<file path="src/rtl/rf_bypass_read_port_if.sv">
// Bundle of write-port and dual read-port signals between decode/writeback and the register file.
interface rf_bypass_read_port_if #(
    parameter int DATA_W = 16,
    parameter int ADDR_W = 4
);
    logic              wr_en;
    logic [ADDR_W-1:0] wr_addr;
    logic [DATA_W-1:0] wr_data;
    logic              rd_req;
    logic [ADDR_W-1:0] rd_addr_a;
    logic [ADDR_W-1:0] rd_addr_b;
    logic              stall;
    logic              rd_valid;
    logic [DATA_W-1:0] rd_data_a;
    logic [DATA_W-1:0] rd_data_b;
    logic              byp_a;
    logic              byp_b;

    modport master (
        output wr_en, wr_addr, wr_data, rd_req, rd_addr_a, rd_addr_b, stall,
        input  rd_valid, rd_data_a, rd_data_b, byp_a, byp_b
    );
    modport slave (
        input  wr_en, wr_addr, wr_data, rd_req, rd_addr_a, rd_addr_b, stall,
        output rd_valid, rd_data_a, rd_data_b, byp_a, byp_b
    );
endinterface

</file>
<file path="src/rtl/rf_bypass_read_port.sv">
// Register file with two registered read ports, write-before-read bypass,
// and held results that track writes to their index while stalled.
module rf_read_lane #(
    parameter int DATA_W = 16,
    parameter int ADDR_W = 4
) (
    input  logic              clk,
    input  logic              rst,
    input  logic              accept,
    input  logic              stall,
    input  logic [ADDR_W-1:0] rd_addr,
    input  logic              rd_ok,
    input  logic [DATA_W-1:0] rd_word,
    input  logic              wr_ok,
    input  logic [ADDR_W-1:0] wr_addr,
    input  logic [DATA_W-1:0] wr_data,
    output logic [DATA_W-1:0] data,
    output logic              byp
);
    logic [ADDR_W-1:0] held;

    always_ff @(posedge clk) begin
        if (rst) begin
            held <= '0;
            data <= '0;
            byp  <= 1'b0;
        end else if (stall) begin
            // wr_ok already excludes r0/out-of-range, so an invalid held index never matches
            if (wr_ok && wr_addr == held) begin
                data <= wr_data;
                byp  <= 1'b1;
            end
        end else if (accept) begin
            held <= rd_addr;
            if (!rd_ok) begin
                data <= '0;
                byp  <= 1'b0;
            end else if (wr_ok && wr_addr == rd_addr) begin
                data <= wr_data;
                byp  <= 1'b1;
            end else begin
                data <= rd_word;
                byp  <= 1'b0;
            end
        end
    end
endmodule

module rf_bypass_read_port #(
    parameter int DATA_W   = 16,
    parameter int NUM_REGS = 16,
    parameter int ADDR_W   = 4,
    parameter int R0_ZERO  = 1
) (
    input  logic                  clk,
    input  logic                  rst,
    rf_bypass_read_port_if.slave  rf
);
    localparam int NUM_PORTS = 2;

    // Index names a real, writable/readable register (not hardwired r0, not past the file)
    function automatic logic addr_ok(input logic [ADDR_W-1:0] a);
        return ({1'b0, a} < (ADDR_W+1)'(NUM_REGS)) && !((R0_ZERO != 0) && (a == '0));
    endfunction

    logic [DATA_W-1:0]                 mem [NUM_REGS];
    logic                              wr_ok;
    logic                              accept;
    logic                              rd_valid;
    logic [NUM_PORTS-1:0][ADDR_W-1:0]  rd_addr;
    logic [NUM_PORTS-1:0][DATA_W-1:0]  rd_data;
    logic [NUM_PORTS-1:0]              byp;

    assign wr_ok   = rf.wr_en && addr_ok(rf.wr_addr);
    assign accept  = rf.rd_req && !rf.stall;
    assign rd_addr = {rf.rd_addr_b, rf.rd_addr_a};

    always_ff @(posedge clk) begin
        if (rst) begin
            for (int i = 0; i < NUM_REGS; i++) mem[i] <= '0;
        end else if (wr_ok) begin
            mem[rf.wr_addr] <= rf.wr_data;
        end
    end

    always_ff @(posedge clk) begin
        if (rst)          rd_valid <= 1'b0;
        else if (!rf.stall) rd_valid <= rf.rd_req;
    end

    for (genvar g = 0; g < NUM_PORTS; g++) begin : g_lane
        logic              ok;
        logic [DATA_W-1:0] word;

        assign ok   = addr_ok(rd_addr[g]);
        assign word = ok ? mem[rd_addr[g]] : '0;

        rf_read_lane #(.DATA_W(DATA_W), .ADDR_W(ADDR_W)) u_lane (
            .clk     (clk),
            .rst     (rst),
            .accept  (accept),
            .stall   (rf.stall),
            .rd_addr (rd_addr[g]),
            .rd_ok   (ok),
            .rd_word (word),
            .wr_ok   (wr_ok),
            .wr_addr (rf.wr_addr),
            .wr_data (rf.wr_data),
            .data    (rd_data[g]),
            .byp     (byp[g])
        );
    end

    assign rf.rd_valid  = rd_valid;
    assign rf.rd_data_a = rd_data[0];
    assign rf.rd_data_b = rd_data[1];
    assign rf.byp_a     = byp[0];
    assign rf.byp_b     = byp[1];
endmodule

</file>
<file path="src/flat_wrapper.sv">
// flat-port wrapper written by rule: the top's interface ports become plain ports
module rf_bypass_read_port_flat 
#(
    parameter int DATA_W   = 16,
    parameter int NUM_REGS = 16,
    parameter int ADDR_W   = 4,
    parameter int R0_ZERO  = 1
)
  (clk, rst, rf_wr_en, rf_wr_addr, rf_wr_data, rf_rd_req, rf_rd_addr_a, rf_rd_addr_b, rf_stall, rf_rd_valid, rf_rd_data_a, rf_rd_data_b, rf_byp_a, rf_byp_b);
  rf_bypass_read_port_if #(.DATA_W(DATA_W), .ADDR_W(ADDR_W)) rf_i ();
  input  logic clk;
  input  logic rst;
  input wire logic [$bits(rf_i.wr_en)-1:0] rf_wr_en;
  input wire logic [$bits(rf_i.wr_addr)-1:0] rf_wr_addr;
  input wire logic [$bits(rf_i.wr_data)-1:0] rf_wr_data;
  input wire logic [$bits(rf_i.rd_req)-1:0] rf_rd_req;
  input wire logic [$bits(rf_i.rd_addr_a)-1:0] rf_rd_addr_a;
  input wire logic [$bits(rf_i.rd_addr_b)-1:0] rf_rd_addr_b;
  input wire logic [$bits(rf_i.stall)-1:0] rf_stall;
  output wire logic [$bits(rf_i.rd_valid)-1:0] rf_rd_valid;
  output wire logic [$bits(rf_i.rd_data_a)-1:0] rf_rd_data_a;
  output wire logic [$bits(rf_i.rd_data_b)-1:0] rf_rd_data_b;
  output wire logic [$bits(rf_i.byp_a)-1:0] rf_byp_a;
  output wire logic [$bits(rf_i.byp_b)-1:0] rf_byp_b;
  assign rf_i.wr_en = rf_wr_en;
  assign rf_i.wr_addr = rf_wr_addr;
  assign rf_i.wr_data = rf_wr_data;
  assign rf_i.rd_req = rf_rd_req;
  assign rf_i.rd_addr_a = rf_rd_addr_a;
  assign rf_i.rd_addr_b = rf_rd_addr_b;
  assign rf_i.stall = rf_stall;
  assign rf_rd_valid = rf_i.rd_valid;
  assign rf_rd_data_a = rf_i.rd_data_a;
  assign rf_rd_data_b = rf_i.rd_data_b;
  assign rf_byp_a = rf_i.byp_a;
  assign rf_byp_b = rf_i.byp_b;
  rf_bypass_read_port #(.DATA_W(DATA_W), .NUM_REGS(NUM_REGS), .ADDR_W(ADDR_W), .R0_ZERO(R0_ZERO)) u_core (.clk(clk), .rst(rst), .rf(rf_i));
endmodule
</file>
<file path="config.mk">
export PLATFORM = ihp-sg13g2
export DESIGN_NAME = rf_bypass_read_port_flat
export DESIGN_NICKNAME = d
export VERILOG_FILES = /design/src/rtl/rf_bypass_read_port_if.sv /design/src/rtl/rf_bypass_read_port.sv /design/src/flat_wrapper.sv
export SDC_FILE = /design/constraint.sdc
export NUM_CORES = 1
export LEC_CHECK = 0
export BUFFER_PORTS_ARGS = -buffer_cell sg13g2_buf_2
export CORE_MARGIN = 24
export CORE_UTILIZATION = 60
export DETAILED_ROUTE_END_ITERATION = 8
export PLACE_DENSITY_LB_ADDON = 0.08
export SETUP_SLACK_MARGIN = 0.5
export SYNTH_ARGS = -nofsm -noshare
export SYNTH_HDL_FRONTEND = slang
export SYNTH_SLANG_ARGS = --single-unit
</file>
<file path="constraint.sdc">
create_clock -name clk -period 3.2 [get_ports clk]
set_input_delay 0 -clock clk [delete_from_list [all_inputs] [get_ports clk]]
set_output_delay 0 -clock clk [all_outputs]
set_load 0.05 [all_outputs]
</file>
==> impl_metrics.ini, run 1 <==
[detailed_routing]
vias = 15230
drt_iter0_markers = 1228
dr.pass1.iters = 5
viasPerCell = 6.531
detail_route.wl_per_cell_um = 31.78
routed_wl_mm = 74.10
remaining_drc_errors = 0
antenna_left = 0

[timing]
tightestPinTransition_ps = 720.3
whs_ps = 49.21
tns_ps = 0
rsz0062_at_grt = false
slew_headroom_pct = 71.27
slew_viol_final = 0
setup_viol = 0
min_period_ps = 1949
drv_fanout = 0
finalHoldViolations = 0
period_share_pct = 60.90
clock.fmax_ghz = 0.5132
fin_skew_ps = 8.709

[logic_synthesis]
syn_inst = 1922
yosysUniqueCellTypes = 39
ys_top_cells_by_area = dfrbpq_1, nand2_1, o21ai_1
synth-seq-cells = 283
yosysWarnings = 1
avgSynthCellArea_um2 = 16.57
synth_seq_area_share_pct = 43.54
syn_area_mm2 = 0.03184
netlist.area_leader.share_pct = 43.54
synth-main-ff-cell = dfrbpq_1
yosysTopAreaCell = dfrbpq_1

[place]
placed_area_mm2 = 0.03334
gp_congestion = 0.5352
hpwlAfterDp_mm = 57.64
portBuffers = 67

[setup_path]
cp_num_buf_inv = 1
cp.arrival_ps = 2140
crit_slowest_cell = o21ai_1
path_cells = xnor2_1, nand4_1, o21ai_1, buf_1, and4_1, nor3_2
worstReg2RegStart = u_core.g_lane[1].u_lane.held[1]
end_kind = register
worstPathMaxFanout = 8
start_kind = register
slowest_delay_ps = 440
worstPathRequired_ps = 3390
crit_type = register to register
cp_top_family = simple AND/OR/NAND/NOR gates
cp-startpoint = u_core.g_lane[1].u_lane.held[1]

[cts]
cts_tree = built
cts_made_buffers = 45
clock_path_buffers = 3
insertion_delay_ps = 310
clockRootBuffer = buf_8
cts.clk_slew.worst_paths_ps = 30
post_cts_resized = 0
clock-sinks = 283
htree_num_levels = 3

[grt]
track_usage_pct = 12.36
antenna_found_initial = 0
grt_max_degree = 9
grt_pass1_wl_mm = 110.2
overflow = 0
grt_pass1_vias = 14810

[power_and_ir_drop]
ir_drop_uv = 8896
p_leak_nw = 1221
clkPwrFrac_pct = 36.1
switching_share_pct = 17.74
powerDensity_mw_per_mm2 = 245.6
p_sw_mw = 1.552
p_comb_share_pct = 7.8
seq_power_share_pct = 56.2
p_int_mw = 7.195

[floorplanning]
die_w_um = 278.4
die_h_um = 278.4
tapCellCount = 0
start_util_pct = 61.06
fp.coreArea_mm2 = 0.05215
ios = 68
die_area_mm2 = 0.07749
rows = 60

[cells_and_area]
diodes = 0
area_growth_pct = 11.89
final_cell_mix = nand2_1, o21ai_1, dfrbpq_1, tiehi, buf_1
drive_gt1_share_pct = 5.918
design_area_mm2 = 0.03563
layout_commonest_cell = nand2_1
layout.nets = 2362
postLayoutCoreUtil_pct = 68.32

[min_path]
hold_class = input pin to register
min_from = rf_wr_data[1]

[run_status]
outcome = completed

[run]
max_cap_viol_count = 0
==> cells in the mapped netlist (18+ instances only) <==
| cell type | number |
|---|---|
| nor2_1 | 37 |
| buf_8 | 38 |
| nand2_1 | 554 |
| dfrbpq_1 | 283 |
| mux2_1 | 109 |
| and4_1 | 21 |
| buf_2 | 97 |
| buf_1 | 70 |
| a21oi_1 | 24 |
| buf_4 | 28 |
| nand4_1 | 22 |
| a221oi_1 | 31 |
| nor2b_1 | 18 |
| o21ai_1 | 319 |
| mux4_1 | 61 |
| a22oi_1 | 64 |
==> per-layer routing <==
metal | wire (um) | track usage [%] | share of wire, % | vias up
Metal5 | 69 | 0 | 0.093 | -
Metal4 | 4813 | 0.6178 | 6.5 | 17
Metal3 | 34260 | 20.33 | 46 | 612
Metal2 | 34960 | 29.46 | 47 | 7119
Metal1 | - | - | - | 7482
==> cell type report <==
type	count	area, um2
inverters	7	39.92
multi-input cells	1394	15060
tie cells	283	2054
clock buffers	50	2072
repair buffers	315	2538
flip-flops and latches	283	13860
fillers	2522	16520
==> power groups by stage <==
stage          clock network (mW)  logic (mW)  registers (mW)
2_1_floorplan                   0       0.489            4.98
3_3_place_gp                    0       0.641            4.95
3_5_place_dp                    0       0.649            4.95
4_1_cts                      3.15       0.662            4.91
5_1_grt                      3.29       0.727            4.92
6_report                     3.16       0.678            4.91
==> repair_timing <==
action,in CTS,in global routing
setup buffers,0,0
hold endpoints to repair,21,0
setup endpoints to repair,0,0
hold buffers,13,0
==> path summary, 6_finish.rpt <==
kind,cells past startpoint,slack (ps),endpoint
setup reg to reg,6,1250,u_core.g_lane[1].u_lane.data[8]
hold / removal,4,50,u_core.mem[4][1]
hold reg to reg,2,310,u_core.mem[15][5]
setup / recovery,6,1250,u_core.g_lane[1].u_lane.data[8]
==> logic make-up after synthesis <==
| logic type | share of synthesized area [%] |
|---|---|
| AOI/OAI and AO/OA | 13.70 |
| xor gates and xnor gates | 0.7294 |
| buffers and inverters | 9.147 |
| DFF | 43.54 |
| muxes | 13.51 |
| other | 0.02280 |
| and+or+nand+nor | 19.35 |
==> stage by stage <==
step                total power [mW]  setup slack, ps  instances
finish                         8.749             1251       2332
floorplan                      5.473             2028       2204
detailed placement             5.604             1343       2269
global placement               5.595             1414       2269
global route                   8.931             1132       2332
CTS                            8.725             1332       2332
==> sequential cells by signal, summed over array words and instances, names as in the netlist <==
register	flops
u_core.rf.rd_valid	1
u_core.g_lane.u_lane.byp	2
u_core.g_lane.u_lane.data	32
u_core.g_lane.u_lane.held	8
u_core.mem	240
==> worst min-delay path, cell delays in order <==
cell and delay, ps:
buf_2 70, buf_1 160, nand2_1 60, o21ai_1 40
(Power assumes the default switching activity.)
==> run 2, diff against run 1 <==
==> constraint.sdc (replaced) <==
create_clock -name clk -period 1.9 [get_ports clk]
set_input_delay 0 -clock clk [delete_from_list [all_inputs] [get_ports clk]]
set_output_delay 0 -clock clk [all_outputs]
set_load 0.05 [all_outputs]
==> impl_metrics.ini, run 2 (synthesized netlist as in run 1, its figures left out) <==
[run_status]
outcome = completed

[cells_and_area]
drive_gt1_share_pct = 7.712
final_cells = 2373
diodes = 0
postLayoutCoreUtil_pct = 69.17
final_cell_mix = nand2_1, o21ai_1, dfrbpq_1, tiehi, buf_1
layout_commonest_cell = nand2_1
area_growth_pct = 13.28
layout.nets = 2403
reg_top3 = u_core.mem: 240 flops, u_core.g_lane.u_lane.data: 32 flops, u_core.g_lane.u_lane.held: 8 flops
regMostFlops = u_core.mem
largest_reg_flops = 240

[timing]
rsz0062_at_grt = true
setup_viol = 0
fin_skew_ps = 8.731
tightestPinTransition_ps = 573.6
period_share_pct = 72.23
finalHoldViolations = 0
drv_fanout = 0
min_period_ps = 1372
slew_viol_final = 0
tns_ps = 0
whs_ps = 35.40
clock.fmax_ghz = 0.7287
slew_headroom_pct = 77.12

[cts]
cts.clk_slew.worst_paths_ps = 30
insertion_delay_ps = 320
cts_tree = built
cts_made_buffers = 45
clock_path_buffers = 3
clock-sinks = 283
clockRootBuffer = buf_8
htree_num_levels = 3

[power_and_ir_drop]
seq_power_share_pct = 56.1
p_comb_share_pct = 7.9
p_sw_mw = 2.625
switching_share_pct = 17.78
p_leak_nw = 1204
p_int_mw = 12.14
powerDensity_mw_per_mm2 = 409.3
clkPwrFrac_pct = 36.0
ir_drop_uv = 8786

[grt]
grt_pass1_vias = 15210
track_usage_pct = 12.47
grt_pass1_wl_mm = 111.5
grt_max_degree = 9
antenna_found_initial = 0
overflow = 0

[min_path]
hold_class = input pin to register

[detailed_routing]
wl_metal3_mm = 33.32
remaining_drc_errors = 0
drt_iter0_markers = 1065
wl_metal4_mm = 4.527
detail_route.wl_per_cell_um = 31.53
viasPerCell = 6.479
antenna_left = 0
dr.pass1.iters = 7
routed_wl_mm = 74.82
vias = 15380
metal2Wirelength_mm = 36.80

[setup_path]
worstPathMaxFanout = 7
slowest_delay_ps = 410
worstPathRequired_ps = 2080
crit_type = input pin to register
r2r_slack_ps = 570
start_kind = input pin
cp.arrival_ps = 1550
end_kind = register
path_cells = buf_2, buf_1, nor4_1, nor2b_1, buf_2, buf_1, nand2_1, o21ai_1
crit_slowest_cell = nor2b_1

[floorplanning]
ios = 68
tapCellCount = 0
die_w_um = 278.4
rows = 60
start_util_pct = 61.06
die_area_mm2 = 0.07749
die_h_um = 278.4
fp.coreArea_mm2 = 0.05215

[place]
portBuffers = 67
placed_cells = 2301
gp_congestion = 0.5412
hpwlAfterDp_mm = 58.65

[run]
max_cap_viol_count = 0
==> run 2: what timing repair did <==
| action | CTS | global route |
|---|---|---|
| hold endpoints to repair | 20 | 0 |
| endpoints found under the setup margin | 8 | 17 |
| gates cloned | 0 | 0 |
| gates resized for setup | 6 | 3 |
| hold buffers | 13 | 0 |
| setup buffers | 1 | 8 |
| pin swaps | 1 | 5 |
==> run 2: layout make-up <==
cell class | count | area, um2
clock buffers | 50 | 2072
fillers | 2482 | 16080
inverters | 7 | 39.92
multi-input cells | 1394 | 15060
flip-flops and latches | 283 | 13860
tie cells | 283 | 2054
repair buffers | 356 | 2976
==> run 2: routing by layer <==
metal,part of all wire (%),GRT usage (%)
Metal2,49,30.54
Metal3,45,20.02
Metal4,6.1,0.4063
Metal5,0.23,0
==> run 2: power by group through the flow <==
stage               Combinational (mW)  Clock, mW  Sequential, mW
floorplan                        0.824          0            8.39
detailed placement                1.10          0            8.35
global route                      1.24       5.54            8.29
global placement                  1.09          0            8.34
CTS                               1.13       5.32            8.28
finish                            1.16       5.32            8.28
==> run 2: critical path, delay by kind of cell <==
family                 cells  cell delay (ps)
buffers and inverters      4              630
and+or+nand+nor            3              890
AOI/OAI and AO/OA          1               50
==> run 2: worst paths after layout <==
| kind | startpoint | endpoint | cells after the start |
|---|---|---|---|
| max reg2reg | u_core.g_lane[1].u_lane.held[2] | u_core.g_lane[1].u_lane.data[10] | 8 |
| min reg2reg | u_core.mem[14][3] | u_core.mem[14][3] | 2 |
| min | rf_stall | u_core.g_lane[1].u_lane.held[1] | 4 |
| max | rf_wr_addr[2] | u_core.mem[1][14] | 8 |
==> run 2: per-stage QoR <==
stage / worst slack [ps] / cell area (um2) / power, mW
4_1_cts: 522.8 / 36000 / 14.73
2_1_floorplan: 727.8 / 33890 / 9.218
5_1_grt: 473.5 / 36070 / 15.07
3_3_place_gp: 339.8 / 33700 / 9.433
3_5_place_dp: 307.7 / 33700 / 9.450
6_report: 527.6 / 36070 / 14.76
==> run 3, diff against run 2 <==
--- a/config.mk
+++ b/config.mk
@@ -5,6 +5,7 @@
 export SDC_FILE = /design/constraint.sdc
 export NUM_CORES = 1
 export LEC_CHECK = 0
+export ABC_AREA = 1
 export BUFFER_PORTS_ARGS = -buffer_cell sg13g2_buf_2
 export CORE_MARGIN = 24
 export CORE_UTILIZATION = 60
==> constraint.sdc (replaced) <==
create_clock -name clk -period 1.3 [get_ports clk]
set_input_delay 0 -clock clk [delete_from_list [all_inputs] [get_ports clk]]
set_output_delay 0 -clock clk [all_outputs]
set_load 0.05 [all_outputs]
==> impl_metrics.ini, run 3 <==
[power_and_ir_drop]
p_leak_nw = 1139
power.total_mw = 22.17
powerDensity_mw_per_mm2 = 552.2
ir_drop_uv = 16740

[detailed_routing]
detail_route.wl_per_cell_um = 27.09
dr.pass1.iters = 5
antenna_left = 0
vias = 18890
remaining_drc_errors = 0
routed_wl_mm = 86.55
viasPerCell = 5.911
drt_iter0_markers = 1497

[floorplanning]
die_h_um = 283.7
tapCellCount = 0
ios = 68
die_area_mm2 = 0.08051
die_w_um = 283.7
rows = 61
fp.coreArea_mm2 = 0.05434
start_util_pct = 61.36

[logic_synthesis]
ys_top_cells_by_area = dfrbpq_1, nand2_1, o21ai_1
yosysUniqueCellTypes = 27
netlist.area_leader.share_pct = 41.58
synth-seq-cells = 283
avgSynthCellArea_um2 = 12.68
yosysTopAreaCell = dfrbpq_1
netlist_top_cells_count = nand2_1, inv_1, dfrbpq_1
syn_area_mm2 = 0.03334
syn_inst = 2629
yosysWarnings = 1
yosysMostFrequentCell = nand2_1
synth-main-ff-cell = dfrbpq_1
synth_seq_area_share_pct = 41.58

[setup_path]
endpoint = u_core.g_lane[1].u_lane.data[4]
r2r_slack_ps = 230
cp.arrival_ps = 1260
r2r-end = u_core.g_lane[1].u_lane.data[4]
cp-startpoint = u_core.g_lane[1].u_lane.held[0]
start_kind = register
ff2ff_path_depth = 7
worstPathRequired_ps = 1490
end_kind = register
worstReg2RegStart = u_core.g_lane[1].u_lane.held[0]
crit_type = register to register
worstPathMaxFanout = 6

[cts]
cts_tree = built
insertion_delay_ps = 320
htree_num_levels = 3
clockRootBuffer = buf_8
clock-sinks = 283
cts_made_buffers = 45
clock_path_buffers = 3
cts.clk_slew.worst_paths_ps = 30

[cells_and_area]
drive_gt1_share_pct = 14.08
layout_commonest_cell = nand2_1
reg_top3 = u_core.mem: 240 flops, u_core.g_lane.u_lane.data: 32 flops, u_core.g_lane.u_lane.held: 8 flops
final_cell_mix = nand2_1, tiehi, dfrbpq_1, inv_1, o21ai_1
regMostFlops = u_core.mem
multiInputGateArea_mm2 = 0.01544
largest_reg_flops = 240
fill_cells = 2567
diodes = 0
final-seq-area_mm2 = 0.01387
area_growth_pct = 20.42
layout.nets = 3225

[grt]
track_usage_pct = 13.78
overflow = 0
antenna_found_initial = 0
grt_max_degree = 9
grt_pass1_wl_mm = 129.5
grt_pass1_vias = 18060

[place]
gp_congestion = 0.5459
hpwlAfterDp_mm = 67.65
dp_slack_ps = -88.25
portBuffers = 67

[run]
max_cap_viol_count = 0

[timing]
setup_viol = 0
tightestPinTransition_ps = 299.2
fin_skew_ps = 10.64
slew_viol_final = 0
setup_ws_ps = 231.2
period_share_pct = 82.22
tns_ps = 0
finalHoldViolations = 0
min_period_ps = 1069
clock.fmax_ghz = 0.9356
rsz0062_at_grt = true
drv_fanout = 0
slew_headroom_pct = 88.07

[run_status]
outcome = completed

[min_path]
hold_class = input pin to register
==> run 3: cell types whose count changed in the layout (fill, tap and decap cells not counted), moves of 36 or more <==
cell / before / now
nor2_1: 37 / 113
mux2_1: 109 / 0
a21o_1: 5 / 50
a21oi_1: 24 / 137
buf_8: 10 / 59
and2_1: 12 / 48
nand2_2: 3 / 61
inv_1: 6 / 277
nand2_1: 553 / 824
a22oi_1: 64 / 1
o21ai_1: 319 / 234
mux4_1: 61 / 0
nand3_1: 17 / 221
==> run 3: cell families (layout without fill, tap and decap cells) <==
family	count (synthesis)	after routing	synth area share (%)
buffers and inverters	537	821	13.69
flip-flops	283	283	41.58
AO/OA/AOI/OAI	455	455	12.93
XOR/XNOR	16	16	0.6965
other	1	283	0.02177
AND/OR/NAND/NOR	1337	1337	31.09
==> run 3: cell type report <==
type / instances / area share, %
multi-input cells: 1808 / 38.44
flip-flops and latches: 283 / 34.55
repair buffers: 459 / 12.28
clock buffers: 50 / 5.161
tie cells: 283 / 5.115
inverters: 312 / 4.451
==> run 3: metal layers <==
metal	GRT usage [%]	up-vias	wire length [um]
Metal4	1.109	21	7553
Metal1	-	9254	-
Metal5	0	-	223
Metal3	21.76	1045	37890
Metal2	33.54	8566	40890
==> run 3: critical path, stage by stage, from the launching register on <==
cell      delay [ps]
dfrbpq_2         190
xor2_1           110
nor2_1            90
nand4_1          100
buf_4            130
buf_2            120
a21oi_1          120
a21oi_2           80
==> run 3: stage by stage <==
stage                     hold slack (ps)  utilization [%]  cells  area, um2
after floorplan                     116.1                -   2911      35930
after global placement              273.9            67.54   3104      36700
after detailed placement            269.3            67.54   3104      36700
after CTS                         0.01771            73.05   3187      39700
after global routing                4.507            73.88   3195      40150
final                               16.76            73.88   3195      40150
==> run 3: worst min-delay path by stage <==
stage / startpoint / endpoint / slack [ps] / cells past startpoint
2_1_floorplan: rst / u_core.rf.rd_valid / 120 / 2
3_3_place_gp: rf_wr_data[14] / u_core.mem[7][14] / 270 / 3
3_5_place_dp: rf_wr_data[14] / u_core.mem[7][14] / 270 / 3
4_1_cts: rst / u_core.rf.rd_valid / 0.02 / 3
5_1_grt: rst / u_core.rf.rd_valid / 5 / 3
6_report: rst / u_core.rf.rd_valid / 20 / 3
==> run 3: power breakdown <==
part	total, mW	internal [mW]	switching, mW
registers	12.1	12.0	0.0579
clock network	7.81	5.07	2.74
logic	2.27	0.745	1.52
==> run 3: what timing repair did <==
action	in CTS	in global routing
hold buffers	16	0
endpoints found under the setup margin	217	240
gates resized for setup	128	78
setup buffers	17	8
endpoints found under the hold margin	32	0
gates cloned	0	0
pin swaps	24	24
